--- src/rtl/dtcm_port_arbiter.sv ---
// Two-master DTCM arbiter: IDLE->BUSY->DONE; grant to ready is 2 cycles plus wait states; BUSY is bounded by TIMEOUT_CYCLES.
// Backpressure: a master holds req until its one-cycle ready; tie rule set by DTCM_ARB_ROUND_ROBIN_EN (else fixed m0 priority).
module dtcm_port_arbiter #(
    parameter int                    ADDR_WIDTH     = 32,
    parameter int                    DATA_WIDTH     = 32,
    parameter int                    TIMEOUT_CYCLES = 16,
    parameter logic [DATA_WIDTH-1:0] ERR_DATA       = 32'hDEAD_BEEF
) (
    input  logic                  clk,
    input  logic                  rst,
    input  logic                  m0_req_i,
    input  logic [ADDR_WIDTH-1:0] m0_addr_i,
    input  logic [DATA_WIDTH-1:0] m0_wdata_i,
    input  logic                  m0_rw_i,
    output logic [DATA_WIDTH-1:0] m0_rdata_o,
    output logic                  m0_ready_o,
    input  logic                  m1_req_i,
    input  logic [ADDR_WIDTH-1:0] m1_addr_i,
    input  logic [DATA_WIDTH-1:0] m1_wdata_i,
    input  logic                  m1_rw_i,
    output logic [DATA_WIDTH-1:0] m1_rdata_o,
    output logic                  m1_ready_o,
    output logic                  dtcm_en_o,
    output logic [ADDR_WIDTH-1:0] dtcm_addr_o,
    output logic [DATA_WIDTH-1:0] dtcm_wdata_o,
    output logic                  dtcm_rw_o,
    input  logic [DATA_WIDTH-1:0] dtcm_rdata_i,
    input  logic                  dtcm_ready_i,
    output logic                  owner_o,
    output logic                  err_timeout_o
);

    localparam logic [1:0] S_IDLE = 2'd0;
    localparam logic [1:0] S_BUSY = 2'd1;
    localparam logic [1:0] S_DONE = 2'd2;

    localparam int CNT_W = $clog2(TIMEOUT_CYCLES + 1);
    localparam logic [CNT_W-1:0] CNT_TC = CNT_W'(TIMEOUT_CYCLES - 1);

    logic [1:0]            state_q, state_d;
    logic [CNT_W-1:0]      cnt_q, cnt_d;
    logic                  owner_q, owner_d;
    logic                  last_q, last_d;
    logic [ADDR_WIDTH-1:0] addr_q, addr_d;
    logic [DATA_WIDTH-1:0] wdata_q, wdata_d;
    logic                  rw_q, rw_d;
    logic [DATA_WIDTH-1:0] m0_rdata_q, m0_rdata_d;
    logic [DATA_WIDTH-1:0] m1_rdata_q, m1_rdata_d;
    logic                  m0_ready_q, m0_ready_d;
    logic                  m1_ready_q, m1_ready_d;
    logic                  err_q, err_d;

    logic                  grant_sel;
    logic                  cpl_vld;
    logic [DATA_WIDTH-1:0] cpl_dat;

    // grant_sel is only meaningful when at least one request is present
    always_comb begin
`ifdef DTCM_ARB_ROUND_ROBIN_EN
        if (m0_req_i && m1_req_i) begin
            grant_sel = ~last_q;
        end else begin
            grant_sel = ~m0_req_i;
        end
`else
        grant_sel = ~m0_req_i;
`endif
    end

    always_comb begin
        state_d    = state_q;
        cnt_d      = cnt_q;
        owner_d    = owner_q;
        last_d     = last_q;
        addr_d     = addr_q;
        wdata_d    = wdata_q;
        rw_d       = rw_q;
        m0_rdata_d = m0_rdata_q;
        m1_rdata_d = m1_rdata_q;
        m0_ready_d = 1'b0;
        m1_ready_d = 1'b0;
        err_d      = 1'b0;
        cpl_vld    = 1'b0;
        cpl_dat    = '0;

        case (state_q)
            S_IDLE: begin
                if (m0_req_i || m1_req_i) begin
                    owner_d = grant_sel;
                    last_d  = grant_sel;
                    addr_d  = grant_sel ? m1_addr_i  : m0_addr_i;
                    wdata_d = grant_sel ? m1_wdata_i : m0_wdata_i;
                    rw_d    = grant_sel ? m1_rw_i    : m0_rw_i;
                    cnt_d   = '0;
                    state_d = S_BUSY;
                end
            end
            S_BUSY: begin
                cnt_d = cnt_q + CNT_W'(1);
                // A real completion on the terminal cycle beats the timeout
                if (dtcm_ready_i) begin
                    cpl_vld = 1'b1;
                    cpl_dat = rw_q ? '0 : dtcm_rdata_i;
                end else if (cnt_q == CNT_TC) begin
                    cpl_vld = 1'b1;
                    cpl_dat = rw_q ? '0 : ERR_DATA;
                    err_d   = 1'b1;
                end
                if (cpl_vld) begin
                    if (owner_q) begin
                        m1_rdata_d = cpl_dat;
                        m1_ready_d = 1'b1;
                    end else begin
                        m0_rdata_d = cpl_dat;
                        m0_ready_d = 1'b1;
                    end
                    state_d = S_DONE;
                end
            end
            S_DONE: begin
                state_d = S_IDLE;
            end
            default: begin
                state_d = S_IDLE;
            end
        endcase
    end

    always_ff @(posedge clk or posedge rst) begin
        if (rst) begin
            state_q    <= S_IDLE;
            cnt_q      <= '0;
            owner_q    <= 1'b0;
            last_q     <= 1'b1;
            addr_q     <= '0;
            wdata_q    <= '0;
            rw_q       <= 1'b0;
            m0_rdata_q <= '0;
            m1_rdata_q <= '0;
            m0_ready_q <= 1'b0;
            m1_ready_q <= 1'b0;
            err_q      <= 1'b0;
        end else begin
            state_q    <= state_d;
            cnt_q      <= cnt_d;
            owner_q    <= owner_d;
            last_q     <= last_d;
            addr_q     <= addr_d;
            wdata_q    <= wdata_d;
            rw_q       <= rw_d;
            m0_rdata_q <= m0_rdata_d;
            m1_rdata_q <= m1_rdata_d;
            m0_ready_q <= m0_ready_d;
            m1_ready_q <= m1_ready_d;
            err_q      <= err_d;
        end
    end

    assign dtcm_en_o     = (state_q == S_BUSY);
    assign dtcm_addr_o   = addr_q;
    assign dtcm_wdata_o  = wdata_q;
    assign dtcm_rw_o     = rw_q;
    assign owner_o       = owner_q;
    assign m0_rdata_o    = m0_rdata_q;
    assign m1_rdata_o    = m1_rdata_q;
    assign m0_ready_o    = m0_ready_q;
    assign m1_ready_o    = m1_ready_q;
    assign err_timeout_o = err_q;

endmodule

--- config.mk ---
export PLATFORM = asap7
export DESIGN_NAME = dtcm_port_arbiter
export DESIGN_NICKNAME = d
export VERILOG_FILES = /design/src/rtl/dtcm_port_arbiter.sv
export SDC_FILE = /design/constraint.sdc
export NUM_CORES = 1
export LEC_CHECK = 0
export ABC_AREA = 1
export BUFFER_PORTS_ARGS = -buffer_cell BUFx4_ASAP7_75t_R
export CAP_MARGIN = 20
export CORE_MARGIN = 1
export CORE_UTILIZATION = 54
export CORNER = BC
export CTS_BUF_LIST = BUFx2_ASAP7_75t_R
export CTS_CLUSTER_DIAMETER = 30
export DETAILED_ROUTE_END_ITERATION = 10
export GPL_TIMING_DRIVEN = 1
export PLACE_DENSITY = 0.85
export SETUP_SLACK_MARGIN = 40.0
export SLEW_MARGIN = 20
export SYNTH_ARGS = -nofsm -noshare
export SYNTH_HDL_FRONTEND = slang
export SYNTH_SLANG_ARGS = --single-unit
export TNS_END_PERCENT = 10
--- constraint.sdc ---
# times in ps, capacitances in fF
create_clock -name clk -period 390 [get_ports clk]
set_input_delay 97.5 -clock clk [delete_from_list [all_inputs] [get_ports clk]]
set_output_delay 97.5 -clock clk [all_outputs]
set_load 5 [all_outputs]
--- asap7_excerpts/config.mk ---
# Excerpt of asap7/config.mk
# A value set with ?= is a default, which the design's own settings replace.
export DONT_USE_CELLS          = *x1p*_ASAP7* *xp*_ASAP7*
export DONT_USE_CELLS          += SDF* ICG*
export MIN_ROUTING_LAYER       ?= M2
export MIN_CLK_ROUTING_LAYER   ?= M4
export MAX_ROUTING_LAYER       ?= M7
--- asap7_excerpts/tech.lef ---
# Excerpt of asap7/lef/asap7_tech_1x_201209.lef
LAYER M1
  TYPE ROUTING ;
  DIRECTION VERTICAL ;
  PITCH 0.036 ;
  WIDTH 0.018 ;
END M1
LAYER M2
  TYPE ROUTING ;
  DIRECTION HORIZONTAL ;
  WIDTH 0.018 ;
  PITCH 0.045 0.036 ;
END M2
LAYER M3
  TYPE ROUTING ;
  DIRECTION VERTICAL ;
  PITCH 0.036 ;
  WIDTH 0.018 ;
END M3
LAYER M4
  TYPE ROUTING ;
  DIRECTION HORIZONTAL ;
  PITCH 0.048 ;
  WIDTH 0.024 ;
END M4
LAYER M5
  TYPE ROUTING ;
  DIRECTION VERTICAL ;
  PITCH 0.048 ;
  WIDTH 0.024 ;
END M5
LAYER M6
  TYPE ROUTING ;
  DIRECTION HORIZONTAL ;
  PITCH 0.064 ;
  WIDTH 0.032 ;
END M6
LAYER M7
  TYPE ROUTING ;
  DIRECTION VERTICAL ;
  PITCH 0.064 ;
  WIDTH 0.032 ;
  TYPE ROUTING ;
  DIRECTION VERTICAL ;
END M7
# Excerpt of asap7/lef/asap7sc7p5t_28_R_1x_220121a.lef
SITE asap7sc7p5t
  CLASS CORE ;
  SIZE 0.054 BY 0.270 ;
END asap7sc7p5t
--- asap7_excerpts/setRC.tcl ---
# Excerpt of asap7/setRC.tcl
# Resistance in kohm and capacitance in fF, per um of wire. Final timing uses extracted values instead.
set_layer_rc -layer M2 -resistance 4.62311E-02 -capacitance 1.84542E-01
set_layer_rc -layer M3 -resistance 3.63251E-02 -capacitance 1.53955E-01
set_layer_rc -layer M4 -resistance 2.03083E-02 -capacitance 1.89434E-01
set_layer_rc -layer M5 -resistance 1.93005E-02 -capacitance 1.71593E-01
set_layer_rc -layer M6 -resistance 1.18619E-02 -capacitance 1.76146E-01
set_layer_rc -layer M7 -resistance 1.25311E-02 -capacitance 1.47030E-01
set_wire_rc -signal -resistance 3.23151E-02 -capacitance 1.73323E-01
set_wire_rc -clock -resistance 5.13971E-02 -capacitance 1.44549E-01
--- asap7_excerpts/cells.lib ---
/* Excerpt of the cell library that the flow read, with its values unchanged. Cells: for some kinds
   of gate, the type with the most total area after synthesis. It also covers part of the worst
   setup path after synthesis. Some of that path's arcs have their delay table, with only the index
   points near the path's slews and loads. Further tables are examples, with their first few index
   points only. All files have the units and conditions of the first. Other cells, attributes and
   tables are omitted. */
/* asap7/lib/NLDM/asap7sc7p5t_AO_RVT_FF_nldm_211120.lib.gz */
library (asap7sc7p5t_AO_RVT_FF_nldm_211120) {
  delay_model : table_lookup;
  capacitive_load_unit (1,ff);
  leakage_power_unit : "1pW";
  time_unit : "1ps";
  voltage_unit : "1V";
  nom_temperature : 0;
  nom_voltage : 0.77;
  operating_conditions (PVT_0P77V_0C) {
    process : 1;
    temperature : 0;
    voltage : 0.77;
  }
  cell (AO21x1_ASAP7_75t_R) {
    area : 0.08748;
    leakage_power () {
      value : 82.0151;
    }
    pin (Y) {
      direction : output;
      function : "(A1 * A2) + (B)";
      max_capacitance : 46.08;
    }
    pin (A1) {
      direction : input;
      capacitance : 0.620008;
      rise_capacitance : 0.620008;
      fall_capacitance : 0.611597;
    }
    pin (A2) {
      direction : input;
      capacitance : 0.634173;
      rise_capacitance : 0.634173;
      fall_capacitance : 0.634001;
    }
    pin (B) {
      direction : input;
      capacitance : 0.634463;
      rise_capacitance : 0.626818;
      fall_capacitance : 0.634463;
    }
  }
}
/* asap7/lib/NLDM/asap7sc7p5t_INVBUF_RVT_FF_nldm_220122.lib.gz */
library (asap7sc7p5t_INVBUF_RVT_FF_nldm_211120) {
  lu_table_template (delay_template_7x7_x1) {
    variable_1 : input_net_transition;
    variable_2 : total_output_net_capacitance;
  }
  cell (BUFx3_ASAP7_75t_R) {
    area : 0.08748;
    pin (Y) {
      direction : output;
      function : "A";
      max_capacitance : 92.16;
      timing () {
        related_pin : "A";
        timing_sense : positive_unate;
        timing_type : combinational;
        cell_fall (delay_template_7x7_x1) {
          index_1 ("5, 10, 20, 40");
          index_2 ("5.76, 11.52, 23.04");
          values ( \
            "16.5021, 21.2998, 30.376", \
            "18.1104, 22.91, 31.9999", \
            "21.196, 26.0084, 35.091", \
            "26.0286, 30.9357, 40.0614" \
          );
        }
      }
    }
    pin (A) {
      direction : input;
      capacitance : 0.693513;
      rise_capacitance : 0.693366;
      fall_capacitance : 0.693513;
    }
  }
  cell (INVx2_ASAP7_75t_R) {
    area : 0.05832;
    pin (Y) {
      direction : output;
      function : "!A";
      max_capacitance : 92.16;
      timing () {
        related_pin : "A";
        timing_sense : negative_unate;
        timing_type : combinational;
        cell_rise (delay_template_7x7_x1) {
          index_1 ("10, 20, 40");
          index_2 ("1.44, 2.88, 5.76");
          values ( \
            "6.27745, 8.52927, 12.3304", \
            "8.25895, 11.2629, 15.8389", \
            "10.978, 14.9511, 21.1601" \
          );
        }
      }
    }
    pin (A) {
      direction : input;
      capacitance : 1.32045;
      rise_capacitance : 1.31949;
      fall_capacitance : 1.32045;
    }
  }
}
/* asap7/lib/NLDM/asap7sc7p5t_OA_RVT_FF_nldm_211120.lib.gz */
library (asap7sc7p5t_OA_RVT_FF_nldm_211120) {
  lu_table_template (delay_template_7x7_x1) {
    variable_1 : input_net_transition;
    variable_2 : total_output_net_capacitance;
  }
  cell (OAI21x1_ASAP7_75t_R) {
    area : 0.11664;
    pin (Y) {
      direction : output;
      function : "(!A1 * !A2) + (!B)";
      max_capacitance : 46.08;
      timing () {
        related_pin : "A1";
        timing_sense : negative_unate;
        timing_type : combinational;
        cell_rise (delay_template_7x7_x1) {
          index_1 ("20, 40, 80");
          index_2 ("1.44, 2.88");
          values ( \
            "13.9745, 17.9575", \
            "18.0923, 23.2044", \
            "23.8258, 30.5066" \
          );
        }
      }
    }
    pin (A1) {
      direction : input;
      capacitance : 1.23921;
      rise_capacitance : 1.23921;
      fall_capacitance : 1.22492;
    }
    pin (A2) {
      direction : input;
      capacitance : 1.07892;
      rise_capacitance : 1.07761;
      fall_capacitance : 1.07892;
    }
    pin (B) {
      direction : input;
      capacitance : 1.37889;
      rise_capacitance : 1.37827;
      fall_capacitance : 1.37889;
    }
  }
}
/* asap7/lib/NLDM/asap7sc7p5t_SIMPLE_RVT_FF_nldm_211120.lib.gz */
library (asap7sc7p5t_SIMPLE_RVT_FF_nldm_250407) {
  lu_table_template (delay_template_7x7) {
    variable_1 : input_net_transition;
    variable_2 : total_output_net_capacitance;
  }
  power_lut_template (power_template_7x7) {
    variable_1 : input_transition_time;
    variable_2 : total_output_net_capacitance;
  }
  cell (NAND2x1_ASAP7_75t_R) {
    area : 0.08748;
    pin (Y) {
      direction : output;
      function : "(!A) + (!B)";
      max_capacitance : 46.08;
      timing () {
        related_pin : "B";
        timing_sense : negative_unate;
        timing_type : combinational;
        cell_fall (delay_template_7x7) {
          index_1 ("10, 20");
          index_2 ("2.88, 5.76, 11.52");
          values ( \
            "11.0664, 16.9149, 28.5445", \
            "13.8238, 19.9753, 31.6101" \
          );
        }
      }
    }
    pin (A) {
      direction : input;
      capacitance : 1.07898;
      rise_capacitance : 1.07898;
      fall_capacitance : 1.04531;
    }
    pin (B) {
      direction : input;
      capacitance : 1.08055;
      rise_capacitance : 1.07894;
      fall_capacitance : 1.08055;
    }
  }
  cell (NAND2x2_ASAP7_75t_R) {
    area : 0.1458;
    pin (Y) {
      direction : output;
      function : "(!A) + (!B)";
      max_capacitance : 92.16;
      timing () {
        related_pin : "B";
        timing_sense : negative_unate;
        timing_type : combinational;
        cell_rise (delay_template_7x7) {
          index_1 ("10, 20, 40");
          index_2 ("1.44, 2.88");
          values ( \
            "7.92297, 10.0419", \
            "10.1703, 12.9648", \
            "13.4707, 17.103" \
          );
        }
      }
    }
    pin (A) {
      direction : input;
      capacitance : 2.09909;
      rise_capacitance : 2.09909;
      fall_capacitance : 2.03619;
    }
    pin (B) {
      direction : input;
      capacitance : 2.22176;
      rise_capacitance : 2.21795;
      fall_capacitance : 2.22176;
    }
  }
  cell (NAND3x1_ASAP7_75t_R) {
    area : 0.16038;
    pin (Y) {
      direction : output;
      function : "(!A) + (!B) + (!C)";
      max_capacitance : 46.08;
      timing () {
        related_pin : "A";
        timing_sense : negative_unate;
        timing_type : combinational;
        cell_fall (delay_template_7x7) {
          index_1 ("20, 40");
          index_2 ("1.44, 2.88");
          values ( \
            "10.0802, 13.7999", \
            "12.2122, 17.1297" \
          );
        }
      }
    }
    pin (A) {
      direction : input;
      capacitance : 1.42068;
      rise_capacitance : 1.41627;
      fall_capacitance : 1.42068;
    }
    pin (B) {
      direction : input;
      capacitance : 1.38196;
      rise_capacitance : 1.38196;
      fall_capacitance : 1.33708;
    }
    pin (C) {
      direction : input;
      capacitance : 1.33341;
      rise_capacitance : 1.33341;
      fall_capacitance : 1.28371;
    }
  }
  cell (NOR2x1_ASAP7_75t_R) {
    area : 0.08748;
    cell_leakage_power : 45.8729;
    leakage_power () {
      value : 45.8729;
    }
    pin (Y) {
      direction : output;
      function : "(!A * !B)";
      max_capacitance : 46.08;
      internal_power () {
        related_pin : "B";
        rise_power (power_template_7x7) {
          index_1 ("5, 10, 20");
          index_2 ("0.72, 1.44, 2.88");
          values ( \
            "0.582777, 0.596245, 0.607077", \
            "0.567803, 0.578972, 0.593691", \
            "0.565157, 0.570824, 0.580211" \
          );
        }
      }
    }
    pin (A) {
      direction : input;
      capacitance : 1.08944;
      rise_capacitance : 1.05275;
      fall_capacitance : 1.08944;
    }
    pin (B) {
      direction : input;
      capacitance : 1.10419;
      rise_capacitance : 1.10419;
      fall_capacitance : 1.10223;
    }
  }
}
/* asap7/lib/NLDM/asap7sc7p5t_SEQ_RVT_FF_nldm_220123.lib */
library (asap7sc7p5t_SEQ_RVT_FF_nldm_220123) {
  power_lut_template (passive_power_template_7x1) {
    variable_1 : input_transition_time;
  }
  cell (DFFASRHQNx1_ASAP7_75t_R) {
    area : 0.37908;
    leakage_power () {
      value : 190.671;
    }
    pin (QN) {
      direction : output;
      function : "IQN";
      max_capacitance : 46.08;
    }
    pin (CLK) {
      direction : input;
      capacitance : 0.503152;
      rise_capacitance : 0.503152;
      fall_capacitance : 0.502958;
      internal_power () {
        when : "(!D * !RESETN * !SETN * !QN)";
        rise_power (passive_power_template_7x1) {
          index_1 ("5, 10, 20");
          values ( \
            "0.3345, 0.32966, 0.324972" \
          );
        }
      }
    }
    pin (D) {
      direction : input;
      capacitance : 0.623429;
      rise_capacitance : 0.623429;
      fall_capacitance : 0.620511;
    }
    pin (RESETN) {
      direction : input;
      capacitance : 0.802909;
      rise_capacitance : 0.802909;
      fall_capacitance : 0.800303;
    }
    pin (SETN) {
      direction : input;
      capacitance : 1.16446;
      rise_capacitance : 1.16211;
      fall_capacitance : 1.16446;
    }
    ff (IQN,IQNN) {
      clear : "!SETN";
      clocked_on : "CLK";
      next_state : "!D";
      preset : "!RESETN";
    }
  }
}
# After elaboration in Yosys (flattened, before gate mapping)
# Cells that the tools add are included.
[op_classes]
mux = 23
addsub = 1
reduce_logical = 8
n_eq_ne = 4
bitwise_logic = 2
[op_table]
columns = ["op", "count"]
rows = [
  ["$mux 32", 6],
  ["$mux 1", 12],
  ["$pmux 5 s2", 1],
  ["$reduce_and 2->1", 3],
  ["$reduce_and 3->1", 2],
  ["$add 5x1->5 const B", 1],
  ["$eq 5x4->1 const B", 1],
  ["$mux 5", 1],
  ["$mux 2", 2],
  ["$pmux 2 s2", 1],
  ["$eq 2x1->1 const B", 1],
  ["$logic_not 2->1", 1],
  ["$ne 2x1->1 const B", 1],
  ["$ne 2x2->1 const B", 1],
  ["$not 1->1", 2],
  ["$reduce_bool 2->1", 1],
  ["$logic_or 1x1->1", 1],
]
[totals]
out_inout_bits = 134
register_bits = 140
inputBits = 167

# Longest topological paths before layout
[logic_depth]
word_depth = 6
mapped_depth = 8

# Least setup slack after synthesis
# OpenSTA, ideal clock, no wires.
[synth_timing]
path_type = "input-to-reg"
start = "input dtcm_ready_i"
end = "register m0_rdata_q[5], in the netlist m0_rdata_o[5]"
arrival_ps = 214.0
required_time_ps = 375.0
n_path_buf = 2
setup_slack_ps = 161.0
stages = 7
path_cell_list = "BUFx3 INVx2 NAND2x1 BUFx3 OAI21x1 NAND3x1 NAND2x2"
[synth_via]
elab_chain_len = 3
[synth_rtl]
columns = ["element", "line_no", "text"]
rows = [
  ["start: declaration", "28", "input logic dtcm_ready_i,"],
  ["$mux 1", "101", "if (dtcm_ready_i) begin"],
  ["$mux 1", "86", "case (state_q)"],
  ["$reduce_and 3->1 (no source line)", "-", ""],
  ["end signal: assignment", "151", "m0_rdata_q <= m0_rdata_d;"],
  ["end: declaration", "47", "logic [DATA_WIDTH-1:0] m0_rdata_q, m0_rdata_d;"],
]
# Parallel ways exist; a longest one is shown, timed or not. The select of a mux whose other input is x is not followed.
# A chain may end at the register's enable or synchronous reset.

# Final worst setup path
[layout_timing]
start = "register cnt_q[0]"
end = "register m0_rdata_q[25], in the netlist m0_rdata_o[25]"
[layout_via]
elab_chain_len = 5
[layout_rtl]
columns = ["element", "line_no", "text"]
rows = [
  ["start: declaration", "41", "logic [CNT_W-1:0] cnt_q, cnt_d;"],
  ["start signal: assignment", "145", "cnt_q <= cnt_d;"],
  ["$eq 5x4->1 *", "104", "end else if (cnt_q == CNT_TC) begin"],
  ["$mux 1", "104", ""],
  ["$mux 1", "101", ""],
  ["$mux 1", "86", ""],
  ["$reduce_and 3->1 (no source line)", "-", ""],
]
# Every way passes the cells marked *; elsewhere a longest branch is shown, timed or not. The select of a mux whose other input is x is not followed.

# The excerpt's cells in the synthesized netlist
[synth_cells_by_type]
columns = ["lib_cell", "count", "area_um2"]
rows = [
  ["DFFASRHQNx1", 140, 53.071],
  ["NOR2x1", 137, 11.985],
  ["AO21x1", 134, 11.722],
  ["OAI21x1", 89, 10.381],
  ["NAND3x1", 64, 10.264],
  ["NAND2x1", 81, 7.086],
  ["NAND2x2", 11, 1.604],
  ["BUFx3", 11, 0.962],
  ["INVx2", 3, 0.175],
  ["types not in the excerpt (15)", 284, 17.554],
  ["total", 954, 124.805],
]

# Cell delays on the worst setup path before layout
# OpenSTA, ideal clock, no wires.
[synth_path_start]
path_type = "input-to-reg"
port_arrival_ps = 97.5
[synth_arcs]
columns = ["lib_cell", "arc", "edge_in_out", "in_slew_ps", "load_fF", "cell_delay_ps", "out_arrival_ps"]
rows = [
  ["BUFx3", "A -> Y", "fall -> fall", 0.0, 6.71, 15.7, 113.2],
  ["INVx2", "A -> Y", "fall -> rise", 14.3, 4.26, 11.7, 124.8],
  ["NAND2x1", "B -> Y", "rise -> fall", 15.7, 6.29, 19.7, 144.6],
  ["BUFx3", "A -> Y", "fall -> fall", 31.9, 12.25, 29.5, 174.1],
  ["OAI21x1", "A1 -> Y", "fall -> rise", 23.6, 2.83, 18.8, 192.9],
  ["NAND3x1", "A -> Y", "rise -> fall", 25.1, 2.22, 12.8, 205.7],
  ["NAND2x2", "B -> Y", "fall -> rise", 18.5, 0.62, 8.3, 214.0],
]
[synth_path_end]
arrival_ps = 214.0
required_time_ps = 375.0
setup_slack_ps = 161.0

==> run metrics <==
Clock Power Share=a little under a tenth; Peak VDD IR=5.53 mV; nature of the critical path endpoint=flop; worst min path class=flop to flop; Die W=~17 um; Netlist cell types=24; kind of critical path=flop to flop; Worst R2R End=m0_rdata_o[25]$_DFFE_PP0P_; worst slew pin tran=~220 ps; Detailed Place HPWL=just over 2 mm; ant diodes=0; syn avg cell area=~0.13 um2; Clk Tree Root Cell=BUFx2; Die Y=roughly 17 um; Top FF cell, synth=DFFASRHQNx1; WP data required=between 400 and 500 ps; core area=roughly 230 um2; Gate power share=60.5%; maxcap violations=0; RSZ-0062 raised after global routing=no; async set-reset flop share out of synthesis=100%; hold_sp=m1_rdata_o[20]$_DFFE_PP0P_; Reg2Reg Setup Slack=between 80 and 90 ps; crit-path cells=NOR2x2 -> NAND3x2 -> BUFx3 -> AOI21x1 -> BUFx6f -> NAND3x1 -> NAND2x1; Period minus WS final=between 300 and 400 ps; hold slack=about 46 ps; drt drc=0; Clock Skew=between 4 and 5 ps; origin of the critical flop-to-flop path=cnt_q[0]$_DFFE_PP0P_; leakage=approximately 80 nW; DR vias=approximately 9100; # nets final=1528; final worst path period share=approximately four fifths; Pwr Density=19300 nW/um2; fin util=70.9%; Hold Path Depth=3; sequential area share after synthesis=42.5%; cells after synthesis=954; critical path peak fanout=65; CTS Hold Bufs=0; Num CTS Buffers=17; drt first pass iters=4; drt via density=slightly above 6; CP startpoint kind=flop; synthesized area=between 100 and 150 um2; Placed Area=about 160 um2; CP max stage cell=DFFASRHQNx1; share of cells above drive strength 1=between 20% and 30%; Final ANT Viol Nets=0; Post-CTS Resized=0; fmax=3.24 GHz; Final Setup Violations=0; Slew headroom=32.7%; clock transition at the registers of the reported paths=between 20 and 30 ps; sw frac=between 40% and 50%; global-route usage over all layers=between 10% and 20%; die outline area=around 300 um2; Yosys reg bits=140; I/O Buffers=300; Worst Reg-to-Reg Cells=7; first-pass GRT wire length=4.34 mm; vias in the first global route=between 8000 and 9000; switching pwr=about 0.0015 W; final setup TNS=0 ps; num ports=301; power share of the sequential group=approximately 30%; post-DR wirelength/cell=1.81 um; drt total wl=2.69 mm; largest net degree at the start of global routing=67; H-tree Lvls=4; clock buffer depth=2; initial core utilization=between 50% and 60%; Int Pwr=about 0.0017 W; grt total ovfl=0; # clock sinks=between 100 and 150; Slew Viols, Final=0; CTS tree=built; initial drt markers=226; Hold Vio Cnt, Final=0; run status=finished clean; CP arrival=about 360 ps; post-CTS setup buffers=0; CP max stage delay=approximately 62 ps; global placer's final weighted congestion=0.566; Design Area, Final=around 160 um2; Skew-Pair Late Insertion Delay=approximately 59 ps; worst hold path endpoint=m1_rdata_o[20]$_DFFE_PP0P_; Ys Warns=1; Rows=56; Area Overhead vs Synth=30.3%
-- power groups by stage --
stage | registers [W] | clock network (W) | logic (W)
final | 0.000939 | 0.000299 | 0.00190
after detailed placement | 0.000956 | 0 | 0.00191
after floorplan | 0.000939 | 0 | 0.00138
after CTS | 0.000939 | 0.000304 | 0.00191
after global routing | 0.000949 | 0.000319 | 0.00198
after global placement | 0.000951 | 0 | 0.00190
-- flip-flops by register name, indices dropped and copies added, names as in the netlist --
signal / flops
state_q: 2
m1_ready_o: 1
owner_o: 1
m1_rdata_o: 32
dtcm_addr_o: 32
m0_ready_o: 1
dtcm_wdata_o: 32
cnt_q: 5
m0_rdata_o: 32
err_timeout_o: 1
dtcm_rw_o: 1
-- final cells by class --
type                       instances  area [um2]
clock inverter                    14        1.56
inverter                         209        9.26
tap                              112        3.27
multi-input combinational        538        55.5
timing repair buffer             315        32.5
fill                            1189        66.8
clock buffer                      18        1.31
sequential                       140        53.1
tie                              140        6.12
-- metrics by stage --
step	std cells	total power [W]	worst slack (ps)
final	1486	0.00314	81.1
after floorplan	1093	0.00232	161
after global placement	1454	0.00285	115
after detailed placement	1454	0.00286	109
after global routing	1486	0.00324	73.3
after CTS	1486	0.00316	110
-- worst max-delay path by stage --
stage                                       from                            to  slack (ps)
after floorplan                     dtcm_ready_i     m0_rdata_o[5]$_DFFE_PP0P_         161
after global routing        cnt_q[0]$_DFFE_PP0P_    m0_rdata_o[25]$_DFFE_PP0P_          73
after global placement                  m0_req_i    dtcm_addr_o[9]$_DFFE_PP0P_         115
final                       cnt_q[0]$_DFFE_PP0P_    m0_rdata_o[25]$_DFFE_PP0P_          81
after CTS                 state_q[1]$_DFFE_PP0P_                     dtcm_en_o         110
after detailed placement                m0_req_i  dtcm_wdata_o[21]$_DFFE_PP0P_         109
-- cells in the mapped netlist (3+ instances only) --
library cell,number,share of area (%)
AND3x1,9,0.63
AO21x1,134,9.4
AOI21x1,3,0.28
BUFx12f,9,1.9
BUFx2,41,2.4
BUFx3,11,0.77
BUFx5,3,0.28
DFFASRHQNx1,140,43
INVx1,206,7.2
INVx2,3,0.14
NAND2x1,81,5.7
NAND2x2,11,1.3
NAND3x1,64,8.2
NOR2x1,137,9.6
OAI21x1,89,8.3
-- metal layers --
| metal | track usage, % | up-vias | wire length, um |
|---|---|---|---|
| M7 | 0 | - | 0 |
| M6 | 0 | 0 | 0 |
| M5 | 4.09 | 0 | 138 |
| M4 | 6.88 | 140 | 412 |
| M3 | 20.3 | 636 | 1220 |
| M2 | 24.6 | 4778 | 921 |
| M1 | - | 3579 | - |
-- cell families after synthesis --
group / share of synthesized area [%]
buffers and inverters: 12.9
AND/OR/NAND/NOR: 26.0
other: 0.0350
flip-flops: 42.5
AO/OA/AOI/OAI: 18.4
XOR/XNOR: 0.129
-- critical path, delay by kind of cell, from the launching register on --
| family | cells | cell delay, ps |
|---|---|---|
| and+or+nand+nor | 4 | 93 |
| buffers and inverters | 2 | 71 |
| AOI/OAI and AO/OA | 1 | 15 |
| DFF | 1 | 62 |
-- layout by cell type (no fill, tap or decap), types with 7 or more instances in the layout --
cell type | synthesis | layout
NOR2x1 | 137 | 137
NAND2x2 | 11 | 11
AO21x1 | 134 | 134
INVx2 | 3 | 7
BUFx2 | 41 | 18
TIEHIx1 | 1 | 140
NAND2x1 | 81 | 81
OAI21x1 | 89 | 89
NAND3x1 | 64 | 64
BUFx4 | 0 | 300
DFFASRHQNx1 | 140 | 140
BUFx6f | 2 | 10
INVx1 | 206 | 204
AND3x1 | 9 | 9
(Power assumes the default switching activity.)
